<file path="src/rtl/vote_tally_fsm.sv">
// rtl/vote_tally_fsm.sv - multi-round weighted vote tallier with valid/ready ballot intake
// Saturating tally, VVIP override and a registered verdict pulse when the round closes.
module vote_tally_fsm #(
  parameter int NP_W        = 32,
  parameter int VIP_W       = 8,
  parameter int VIP_WEIGHT  = 4,
  parameter int THRESH      = 32,
  parameter int MAX_BALLOTS = 16,
  parameter int TALLY_W     = 12,
  localparam int NB_W       = $clog2(MAX_BALLOTS + 1)
) (
  input  logic               clk,
  input  logic               reset,
  input  logic               start,
  input  logic               in_valid,
  output logic               in_ready,
  input  logic [NP_W-1:0]    np,
  input  logic [VIP_W-1:0]   vip,
  input  logic               vvip,
  input  logic               close,
  output logic               busy,
  output logic               res_valid,
  output logic               res,
  output logic [TALLY_W-1:0] tally,
  output logic [NB_W-1:0]    n_ballots
);

  localparam int BW = $clog2(NP_W + VIP_WEIGHT * VIP_W + 1);
  localparam int SW = ((TALLY_W > BW) ? TALLY_W : BW) + 1;
  localparam logic [SW-1:0]   TMAX     = {{(SW - TALLY_W){1'b0}}, {TALLY_W{1'b1}}};
  localparam logic [31:0]     THRESH_U = THRESH;
  localparam logic [NB_W-1:0] LAST_N   = NB_W'(MAX_BALLOTS);

  typedef enum logic [1:0] {IDLE, COLLECT, DONE} state_t;
  state_t state;

  logic               vvip_seen;
  logic [BW-1:0]      ballot_sum;
  logic [SW-1:0]      sum_wide;
  logic               accept;
  logic [TALLY_W-1:0] tally_next;
  logic [NB_W-1:0]    n_next;
  logic               vvip_next;
  logic               last_ballot;
  logic               pass_next;

  // Per-ballot weight is summed at full width before it meets the saturating tally.
  always_comb begin
    ballot_sum = '0;
    for (int i = 0; i < NP_W; i++)
      ballot_sum = ballot_sum + BW'(np[i]);
    for (int i = 0; i < VIP_W; i++)
      if (vip[i]) ballot_sum = ballot_sum + BW'(VIP_WEIGHT);
  end

  assign accept      = in_valid && (state == COLLECT);
  assign sum_wide    = SW'(tally) + SW'(ballot_sum);
  assign tally_next  = !accept ? tally :
                       (sum_wide > TMAX) ? {TALLY_W{1'b1}} : sum_wide[TALLY_W-1:0];
  assign n_next      = accept ? n_ballots + NB_W'(1) : n_ballots;
  assign vvip_next   = vvip_seen | (accept & vvip);
  assign last_ballot = accept && (n_next == LAST_N);
  assign pass_next   = vvip_next | ({{(32 - TALLY_W){1'b0}}, tally_next} >= THRESH_U);

  always_ff @(posedge clk or posedge reset) begin
    if (reset) begin
      state     <= IDLE;
      tally     <= '0;
      n_ballots <= '0;
      vvip_seen <= 1'b0;
      res       <= 1'b0;
      res_valid <= 1'b0;
      busy      <= 1'b0;
      in_ready  <= 1'b0;
    end else begin
      res_valid <= 1'b0;
      case (state)
        IDLE, DONE: begin
          if (start) begin
            state     <= COLLECT;
            tally     <= '0;
            n_ballots <= '0;
            vvip_seen <= 1'b0;
            res       <= 1'b0;
            busy      <= 1'b1;
            in_ready  <= 1'b1;
          end else begin
            state    <= IDLE;
            busy     <= 1'b0;
            in_ready <= 1'b0;
          end
        end
        COLLECT: begin
          // A restart wins over close and drops the ballot presented this cycle.
          if (start) begin
            tally     <= '0;
            n_ballots <= '0;
            vvip_seen <= 1'b0;
            res       <= 1'b0;
          end else begin
            tally     <= tally_next;
            n_ballots <= n_next;
            vvip_seen <= vvip_next;
            if (close || last_ballot) begin
              state     <= DONE;
              res       <= pass_next;
              res_valid <= 1'b1;
              busy      <= 1'b0;
              in_ready  <= 1'b0;
            end
          end
        end
        default: begin
          state    <= IDLE;
          busy     <= 1'b0;
          in_ready <= 1'b0;
        end
      endcase
    end
  end

endmodule

</file>
<file path="config.mk">
export PLATFORM = ihp-sg13g2
export DESIGN_NAME = vote_tally_fsm
export DESIGN_NICKNAME = d
export VERILOG_FILES = /design/src/rtl/vote_tally_fsm.sv
export SDC_FILE = /design/constraint.sdc
export NUM_CORES = 1
export LEC_CHECK = 0
export ABC_AREA = 1
export BUFFER_PORTS_ARGS = -buffer_cell sg13g2_buf_4
export CORE_MARGIN = 25
export CORE_UTILIZATION = 58
export DETAILED_ROUTE_END_ITERATION = 6
export HOLD_SLACK_MARGIN = 0.02
export PLACE_DENSITY = 0.83
export SETUP_SLACK_MARGIN = 0.15
export SYNTH_ARGS = -nofsm -noshare
export SYNTH_HDL_FRONTEND = slang
export SYNTH_SLANG_ARGS = --single-unit
</file>
<file path="constraint.sdc">
create_clock -name clk -period 4.6 [get_ports clk]
set_clock_uncertainty 0.2 [all_clocks]
set_input_delay 0 -clock clk [delete_from_list [all_inputs] [get_ports clk]]
set_output_delay 0 -clock clk [all_outputs]
set_load 0.1 [all_outputs]
</file>
==> metrics.md, run 1 <==
| Metric | Value |
|---|---|
| CTS max path bufs | `2` |
| Reg2reg start | `state[0]$_DFFE_PP0P_` |
| Seq. cell area | `0.00108 sq mm` |
| Placer Congestion | `0.524` |
| CP most frequent cell | `xnor2_1` |
| Remaining antenna violation count | `0` |
| Clk pin slew, worst setup/hold paths | `0.04 ns` |
| Worst Hold Class | `in2reg` |
| Area leader, netlist | `dfrbpq_1` |
| CP required | `4.46 ns` |
| Syn Std Cell Area | `0.00534 sq mm` |
| CP Launch Type | `input port` |
| Fin nets | `660` |
| Well Taps | `0` |
| Port bufs | `66` |
| Layout fillers | `448` |
| Clk sinks | `22` |
| Beginning of the critical path | `np[0]` |
| Metal4 Routed Length | `543 um` |
| TritonCTS clock tree | `built` |
| Sequential share of the synthesized area | `20.2%` |
| Number of global-route vias before repair | `3,121` |
| YS warnings | `1` |
| Initial antenna violation count | `0` |
| Final hold vios | `0` |
| Die Span Y | `146 um` |
| Drt first pass iters | `4` |
| Synth cell types | `27` |
| Max cap viols | `0` |
| Total wire length | `11.2 mm` |
| FF-to-FF setup slack | `2.37 ns` |
| Worst R2R End | `state[0]$_DFFE_PP0P_` |
| Yosys top cell area share | `20.2%` |
| Ports | `67` |
| Routed Metal2 length | `6.06 mm` |
| Critical path endpoint category | `register` |
| H-tree level count | `2` |
| Hold_sp | `np[2]` |
| All-Layer GR Usage | `6.78%` |
| Tcrit/Tclk final | `97.7%` |
| Slowest CP cell | `xnor2_1` |
| Core Box Area | `0.00903 sq mm` |
| Worst slack, placed | `-0.0475 ns` |
| Largest net degree at the start of global routing | `9` |
| Initial Util | `59.2%` |
| Later-pin clock latency in the skew report | `0.19 ns` |
| Max incr delay on CP | `0.20 ns` |
| Slew Limit Fails | `0` |
| RSZ-0062 raised after global routing | `yes` |
| Seq cells post-synth | `22` |
| Status | `finished clean` |
| Via-to-Cell Ratio | `5.36` |
| Net Count, Synth | `546` |
| First-pass GRT wire length | `17.2 mm` |
| FF-to-FF path depth | `16` |
| Root buf cell | `buf_4` |
| Kind of critical path | `in2reg` |
| Via Count | `3,293` |
| Synth area leaders | `dfrbpq_1 20%, nand2_1 15%, xnor2_1 13%, nand3_1 9.0%, inv_1 8.0%` |
| Dpl hpwl | `8.88 mm` |
| Chip width | `146 um` |
| DR iter-0 viols | `224` |
| Layout area overhead | `28.4%` |
| CTS Buf Count | `5` |
| # diodes | `0` |
| Slew HR | `87.1%` |
| Hold Path End | `tally[0]$_DFFE_PP0P_` |
| Fraction of layout cells with a size suffix above 1 | `22.0%` |
| Metal3 WL post-DR | `4.60 mm` |
| Worst-Margin Slew | `0.323 ns` |
| Total grt overflow | `0` |
| WHS Path Cells | `6` |
| Syn avg cell area | `10.7 sq um` |
| Crit path DAT | `4.36 ns` |
| Setup violations, final | `0` |
| Worst-path fanout max | `4` |
| Min Tclk post-route | `4.49 ns` |
| Drt wl/cell | `18.2 um` |
| Die Footprint | `0.0213 sq mm` |
| Max-fanout violation count | `0` |
| Area of the multi-input gates | `0.00382 sq mm` |
| Max Fclk | `223 MHz` |
| Drt drc | `0` |
| Setup WS post-layout | `0.107 ns` |
| Synthesized instance count | `500` |
| Num rows | `25` |
## cells in the mapped netlist
cell type  instances
nand3_1           53
nor4_1             2
buf_1              2
inv_2              4
nor2_2             7
dfrbpq_1          22
nor2b_2            4
and2_1             5
o21ai_1           31
nor3_2             1
xnor2_1           48
buf_2              1
xor2_1            10
nor2_1            24
inv_1             79
nor3_1             1
buf_4              1
nand2_1          110
nand2b_1          12
a21oi_2            7
a21oi_1           30
nor2b_1           10
nand4_1            3
nand2_2           24
a22oi_1            1
a21o_1             6
or2_1              2
## metrics by stage
stage	cell area, sq um	std cells	TNS (ns)	utilization [%]	hold slack (ns)
final	6860	614	0	76.0	0.0676
after global placement	6310	569	0	69.9	0.0131
after detailed placement	6310	569	-0.0650	69.9	0.0139
after floorplan	5340	500	0	-	-0.0788
after CTS	6520	584	0	72.2	0.0550
after global routing	6860	614	-3.33	76.0	0.0936
## what timing repair did
| action | 4_1_cts | 5_1_grt |
|---|---|---|
| pin swaps | 1 | 46 |
| hold buffers | 7 | 0 |
| hold endpoints to repair | 15 | 0 |
| setup endpoints to repair | 1 | 13 |
| setup buffers | 1 | 30 |
| resized for setup | 0 | 20 |
## per-layer routing
metal   global-route usage (%)  vias to the layer above  part of all wire (%)
Metal1                       -                     1810                     -
Metal2                    17.4                     1392                    54
Metal3                    10.4                       91                    41
Metal4                   0.150                        0                   4.8
Metal5                       0                        -                     0
## sequential cells by signal, summed over array words and instances (netlist names)
name,cells
tally,12
n_ballots,5
state,2
res,1
res_valid,1
vvip_seen,1
## final cells by class
cell class / instances / share of cell area (%)
clock buffers: 5 / 1.06
clock inverters: 2 / 0.159
inverters: 83 / 6.93
multi-input cells: 391 / 55.7
flip-flops and latches: 22 / 15.7
repair buffers: 111 / 20.5
## critical path, delay by kind of cell
kind                      cells  cell delay, ns
and+or+nand+nor              19            1.64
AOI/OAI and AO/OA             4            0.32
xor gates and xnor gates     13            1.95
buffers and inverters         6            0.44
## layout by cell type (no fill, tap or decap), types with 5 or more instances in the layout
cell           count
nand2_1          102
xor2_1            10
nor2b_2            5
dlygate4sd3_1      7
nand3_1           53
nor2_2             9
nor2b_1            9
inv_1             80
buf_1             35
dfrbpq_1          22
a21oi_2            9
xnor2_1           48
nand2_2           32
buf_4             71
a21o_1             6
o21ai_1           31
nor2_1            22
a21oi_1           28
and2_1             5
nand2b_1          12
## worst max-delay path by stage
stage | to | slack [ns]
finish | tally[11]$_DFFE_PP0P_ | 0.11
global route | tally[10]$_DFFE_PP0P_ | -0.41
CTS | tally[10]$_DFFE_PP0P_ | 0.18
detailed placement | tally[10]$_DFFE_PP0P_ | -0.05
global placement | tally[10]$_DFFE_PP0P_ | 0.16
floorplan | tally[10]$_DFFE_PP0P_ | 0.54
## logic make-up (layout without fill, tap and decap cells)
group	count (synthesis)	count (layout)	share of synthesized area, %
XOR/XNOR	58	58	15.8
buffers and inverters	87	201	9.30
AO/OA/AOI/OAI	75	75	13.9
flip-flops	22	22	20.2
AND/OR/NAND/NOR	258	258	40.9
Power of run 1 is not shown: default switching activity piles up to over one toggle a cycle in this logic, so the estimate is an artifact.
==> run 2: changes to the inputs <==
==> constraint.sdc (replaced) <==
create_clock -name clk -period 4.6 [get_ports clk]
set_clock_uncertainty 0.2 [all_clocks]
set_input_delay 0.69 -clock clk [delete_from_list [all_inputs] [get_ports clk]]
set_output_delay 0.69 -clock clk [all_outputs]
set_load 0.1 [all_outputs]
==> metrics.md, run 2 (same netlist as run 1, synthesis figures left out) <==
| Metric | Value |
|---|---|
| Status | `finished with violations` |
| Failing checks | `negative setup slack` |
| Worst Hold Class | `reg2reg` |
| First-pass GRT wire length | `21.7 mm` |
| Commonest cells after routing, fill and taps aside | `154 x buf_1, 91 x nand2_1, 79 x inv_1` |
| Later-pin clock latency in the skew report | `0.20 ns` |
| Seq. cell area | `0.00108 sq mm` |
| Metal4 Use GR | `1.18%` |
| Non-Filler Instances | `740` |
| Worst-path fanout max | `4` |
| Clk pin slew, worst setup/hold paths | `0.05 ns` |
| Ports | `67` |
| Dpl cells | `670` |
| Final hold vios | `0` |
| Fin nets | `786` |
| Metal2 Use GR | `23.0%` |
| Max cap viols | `0` |
| Initial Util | `59.2%` |
| Kind of critical path | `in2reg` |
| Port bufs | `66` |
| CP Launch Type | `input port` |
| Routed Metal2 length | `7.74 mm` |
| Drt first pass iters | `5` |
| Worst R2R End | `res$_DFFE_PP0P_` |
| Drt drc | `0` |
| Setup violations, final | `13` |
| Biggest regs | `tally x12, n_ballots x5, state x2` |
| Final Util | `87.0%` |
| WHS Path Cells | `2` |
| CTS max path bufs | `2` |
| Num rows | `25` |
| Via Count | `4,052` |
| Reg2reg start | `state[0]$_DFFE_PP0P_` |
| Max FFs per register | `12` |
| Metal4 Routed Length | `1.48 mm` |
| DR iter-0 viols | `320` |
| Biggest register | `tally` |
| CTS Buf Count | `5` |
| CP most frequent cell | `buf_1` |
| Critical path endpoint category | `register` |
| Worst-Margin Slew | `0.377 ns` |
| Final hold slack | `0.106 ns` |
| Dpl hpwl | `9.80 mm` |
| Grt Metal3 use | `11.4%` |
| H-tree level count | `2` |
| Number of global-route vias before repair | `3,725` |
| Tcrit/Tclk final | `120%` |
| All-Layer GR Usage | `8.50%` |
| Root buf cell | `buf_4` |
| Die Footprint | `0.0213 sq mm` |
| Largest net degree at the start of global routing | `9` |
| Drt wl/cell | `19.7 um` |
| Hold Buf Count CTS | `0` |
| Most used routing layer | `Metal2` |
| Clk sinks | `22` |
| CP required | `4.49 ns` |
| Max Fclk | `182 MHz` |
| Placer Congestion | `0.524` |
| Min Tclk post-route | `5.51 ns` |
| Area of the multi-input gates | `0.00387 sq mm` |
| Remaining antenna violation count | `0` |
| Metal3 WL post-DR | `5.35 mm` |
| RSZ-0062 raised after global routing | `yes` |
| Layout area overhead | `47.0%` |
| Slowest CP cell | `xnor2_1` |
| Fraction of layout cells with a size suffix above 1 | `22.0%` |
| Total grt overflow | `0` |
| Hold_sp | `n_ballots[3]$_DFFE_PP0P_` |
| Most common cell after layout, fill and taps aside | `buf_1` |
| Crit path DAT | `5.39 ns` |
| # diodes | `0` |
| Hold Path End | `n_ballots[3]$_DFFE_PP0P_` |
| Setup WS post-layout | `-0.908 ns` |
| Slew Limit Fails | `0` |
| Well Taps | `0` |
| Max-fanout violation count | `0` |
| Total wire length | `14.6 mm` |
| Max incr delay on CP | `0.23 ns` |
| Initial antenna violation count | `0` |
| TritonCTS clock tree | `built` |
| Layout fillers | `322` |
| Chip width | `146 um` |
| FF-to-FF setup slack | `2.54 ns` |
| FF-to-FF path depth | `17` |
| Core Box Area | `0.00903 sq mm` |
| Slew HR | `85.0%` |
| Via-to-Cell Ratio | `5.48` |
| Die Span Y | `146 um` |
-- run 2: critical path: cells and delay by family --
kind	cells	cell delay, ns
buffers and inverters	22	1.55
AO/OA/AOI/OAI	4	0.34
XOR/XNOR	6	1.05
AND/OR/NAND/NOR	23	1.74
-- run 2: worst max path at each step --
| stage | startpoint | depth (start not counted) | slack (ns) | to |
|---|---|---|---|---|
| after global routing | np[1] | 54 | -1.29 | res$_DFFE_PP0P_ |
| after detailed placement | np[1] | 45 | -0.59 | tally[10]$_DFFE_PP0P_ |
| after floorplan | np[1] | 40 | -0.12 | tally[10]$_DFFE_PP0P_ |
| after global placement | np[1] | 48 | -0.38 | res$_DFFE_PP0P_ |
| after CTS | np[0] | 47 | -0.30 | tally[10]$_DFFE_PP0P_ |
| final | np[1] | 55 | -0.91 | res$_DFFE_PP0P_ |
-- run 2: layout make-up --
cell class | instances | area share (%)
clock inverter | 2 | 0.139
sequential | 22 | 13.7
clock buffer | 5 | 0.924
multi-input combinational | 391 | 49.3
inverter | 83 | 6.17
timing repair buffer | 237 | 29.7
-- run 2: stage by stage --
step / TNS (ns) / worst slack (ns) / cell area (sq um)
floorplan: -0.289 / -0.125 / 5360
global placement: -3.67 / -0.379 / 7080
detailed placement: -6.11 / -0.586 / 7080
CTS: -2.57 / -0.303 / 7610
global route: -15.62 / -1.29 / 7860
finish: -10.72 / -0.908 / 7860
-- run 2: what timing repair did --
item,in CTS,in global routing
setup buffers,42,21
endpoints found under the setup margin,13,13
pin swaps,30,52
gates resized for setup,20,26
-- run 2: per-layer routing --
layer	share of wire, %	vias to the layer above
Metal5	0.089	-
Metal4	10	8
Metal3	37	231
Metal1	-	2074
Metal2	53	1739
Power of run 2 is left out for the same reason.
==> run 3: changes to the inputs <==
ABC_AREA = 0   (was 1)
CORE_UTILIZATION = 61   (was 58)
PLACE_DENSITY = 0.84   (was 0.83)
==> metrics.md, run 3 <==
| Metric | Value |
|---|---|
| Net Count, Synth | `640` |
| Core Box Area | `0.0107 sq mm` |
| Metal4 Routed Length | `957 um` |
| Chip width | `156 um` |
| Critical path endpoint category | `register` |
| Area leader, netlist | `dfrbpq_1` |
| Via-to-Cell Ratio | `6.42` |
| Port bufs | `66` |
| Failing checks | `negative setup slack` |
| Synth Flop Type | `dfrbpq_1` |
| Die Span Y | `156 um` |
| Hold Buf Count CTS | `0` |
| Fraction of layout cells with a size suffix above 1 | `19.1%` |
| Initial antenna violation count | `0` |
| Root buf cell | `buf_4` |
| Status | `finished with violations` |
| Final hold vios | `0` |
| Drt drc | `0` |
| Total wire length | `16.8 mm` |
| Slowest CP cell | `mux2_1` |
| Metal3 WL post-DR | `6.84 mm` |
| Area of the multi-input gates | `0.00547 sq mm` |
| Dpl hpwl | `13.0 mm` |
| Total grt overflow | `0` |
| CTS max path bufs | `2` |
| Clk pin slew, worst setup/hold paths | `0.04 ns` |
| Fin nets | `796` |
| Worst-Margin Slew | `0.303 ns` |
| Layout fillers | `451` |
| Seq cells post-synth | `22` |
| Worst-path fanout max | `7` |
| FF-to-FF path depth | `15` |
| Drt wl/cell | `22.3 um` |
| Sequential share of the synthesized area | `15.8%` |
| Seq. cell area | `0.00108 sq mm` |
| Die Footprint | `0.0243 sq mm` |
| Via Count | `4,813` |
| Number of global-route vias before repair | `4,280` |
| FF-to-FF setup slack | `2.15 ns` |
| Hold_sp | `vvip_seen$_DFFE_PP0P_` |
| Synth cell types | `36` |
| Max-fanout violation count | `0` |
| Routed Metal2 length | `8.96 mm` |
| Initial Util | `63.8%` |
| Well Taps | `0` |
| Crit path DAT | `4.51 ns` |
| Worst Hold Class | `reg2reg` |
| Biggest regs | `tally x12, n_ballots x5, state x2` |
| TritonCTS clock tree | `built` |
| Max incr delay on CP | `0.21 ns` |
| Syn avg cell area | `11.5 sq um` |
| Yosys top cell area share | `15.8%` |
| CTS Buf Count | `5` |
| All-Layer GR Usage | `8.79%` |
| WHS Path Cells | `2` |
| Slew HR | `87.9%` |
| CP Launch Type | `input port` |
| Clk sinks | `22` |
| Largest net degree at the start of global routing | `9` |
| Ports | `67` |
| Num rows | `27` |
| YS warnings | `1` |
| Setup WS post-layout | `-0.0555 ns` |
| Synth top cells by count | `65 x xnor2_1, 62 x nand2_1, 61 x nor2_1, 44 x a21oi_1, 41 x o21ai_1` |
| DR iter-0 viols | `377` |
| Hold Path End | `vvip_seen$_DFFE_PP0P_` |
| Later-pin clock latency in the skew report | `0.19 ns` |
| Syn Std Cell Area | `0.00684 sq mm` |
| Worst R2R End | `tally[2]$_DFFE_PP0P_` |
| Setup violations, final | `8` |
| Placer Congestion | `0.527` |
| Max FFs per register | `12` |
| Commonest cells after routing, fill and taps aside | `95 x buf_1, 68 x buf_4, 65 x xnor2_1` |
| Max cap viols | `0` |
| CP most frequent cell | `xnor2_1` |
| Setup TNS | `-0.228 ns` |
| Most common cell in the synthesized netlist | `xnor2_1` |
| Slew Limit Fails | `0` |
| Layout area overhead | `28.7%` |
| Kind of critical path | `in2reg` |
| Drt first pass iters | `4` |
| Max Fclk | `215 MHz` |
| Biggest register | `tally` |
| Remaining antenna violation count | `0` |
| RSZ-0062 raised after global routing | `yes` |
| Min Tclk post-route | `4.66 ns` |
| Tcrit/Tclk final | `101%` |
| H-tree level count | `2` |
| Synthesized instance count | `594` |
| CP required | `4.46 ns` |
| Most common cell after layout, fill and taps aside | `buf_1` |
| Synth area leaders | `dfrbpq_1 16%, xnor2_1 14%, nand2_1 6.6%, nor2_1 6.5%, a21oi_1 5.8%` |
| # diodes | `0` |
| Reg2reg start | `tally[0]$_DFFE_PP0P_` |
| First-pass GRT wire length | `25.9 mm` |
run 3: cell count changes in the layout (fill, tap and decap cells not counted), sizes merged, moves of 23 or more:
cell,change
nand4,+23
nand3,-27
buf,-49
nand2,-72
inv,-55
nor2,+31
run 3: worst max-delay path, delay by kind of cell:
family / cells / cell delay (ns)
xor+xnor: 7 / 1.10
buf+inv: 7 / 0.78
simple gates: 7 / 0.66
mux: 2 / 0.42
compound gates: 6 / 0.85
run 3: layer usage:
metal | GRT usage (%) | vias to the layer above | part of all wire, %
Metal4 | 0.0379 | 0 | 5.7
Metal3 | 12.5 | 211 | 41
Metal5 | 0 | - | 0
Metal2 | 23.9 | 2188 | 53
Metal1 | - | 2414 | -
run 3: cell families (layout without fill, tap and decap cells):
logic type,after synthesis,count (layout),synth area share (%)
AO/OA/AOI/OAI,128,128,19.7
XOR/XNOR,77,77,16.3
buffers and inverters,67,223,7.16
multiplexers,10,10,2.65
flip-flops,22,22,15.8
AND/OR/NAND/NOR,290,290,38.4
run 3: through the flow:
step           utilization [%]  cells  cell area (sq um)  setup slack, ns  hold WS (ns)
3_3_place_gp              75.1    695               8060          -0.0484        0.0808
5_1_grt                   82.0    750               8800           -0.399         0.118
3_5_place_dp              75.1    695               8060           -0.237        0.0859
2_1_floorplan                -    594               6870           0.0962        0.0699
6_report                  82.0    750               8800          -0.0555         0.101
4_1_cts                   78.1    724               8380            0.153        0.0995
run 3: how the worst max path moves through the flow:
stage | startpoint | to | slack (ns) | cells after the start
final | np[1] | tally[3]$_DFFE_PP0P_ | -0.06 | 29
after global routing | np[1] | tally[3]$_DFFE_PP0P_ | -0.40 | 30
after CTS | np[3] | tally[10]$_DFFE_PP0P_ | 0.15 | 29
after detailed placement | np[7] | res$_DFFE_PP0P_ | -0.24 | 27
after global placement | np[25] | tally[3]$_DFFE_PP0P_ | -0.05 | 27
after floorplan | np[13] | tally[3]$_DFFE_PP0P_ | 0.1 | 24
run 3: final cells by class:
| type | count | area share (%) |
|---|---|---|
| Clock buffer | 5 | 0.825 |
| Clock inverter | 2 | 0.124 |
| Inverter | 28 | 1.75 |
| Multi-Input combinational cell | 505 | 62.2 |
| Sequential cell | 22 | 12.2 |
| Timing Repair Buffer | 188 | 22.9 |
run 3: timing repair:
action,in CTS,in global routing
setup buffers,22,26
setup endpoints to repair,13,13
pin swaps,26,49
resized for setup,16,36
Power of run 3 is left out for the same reason.
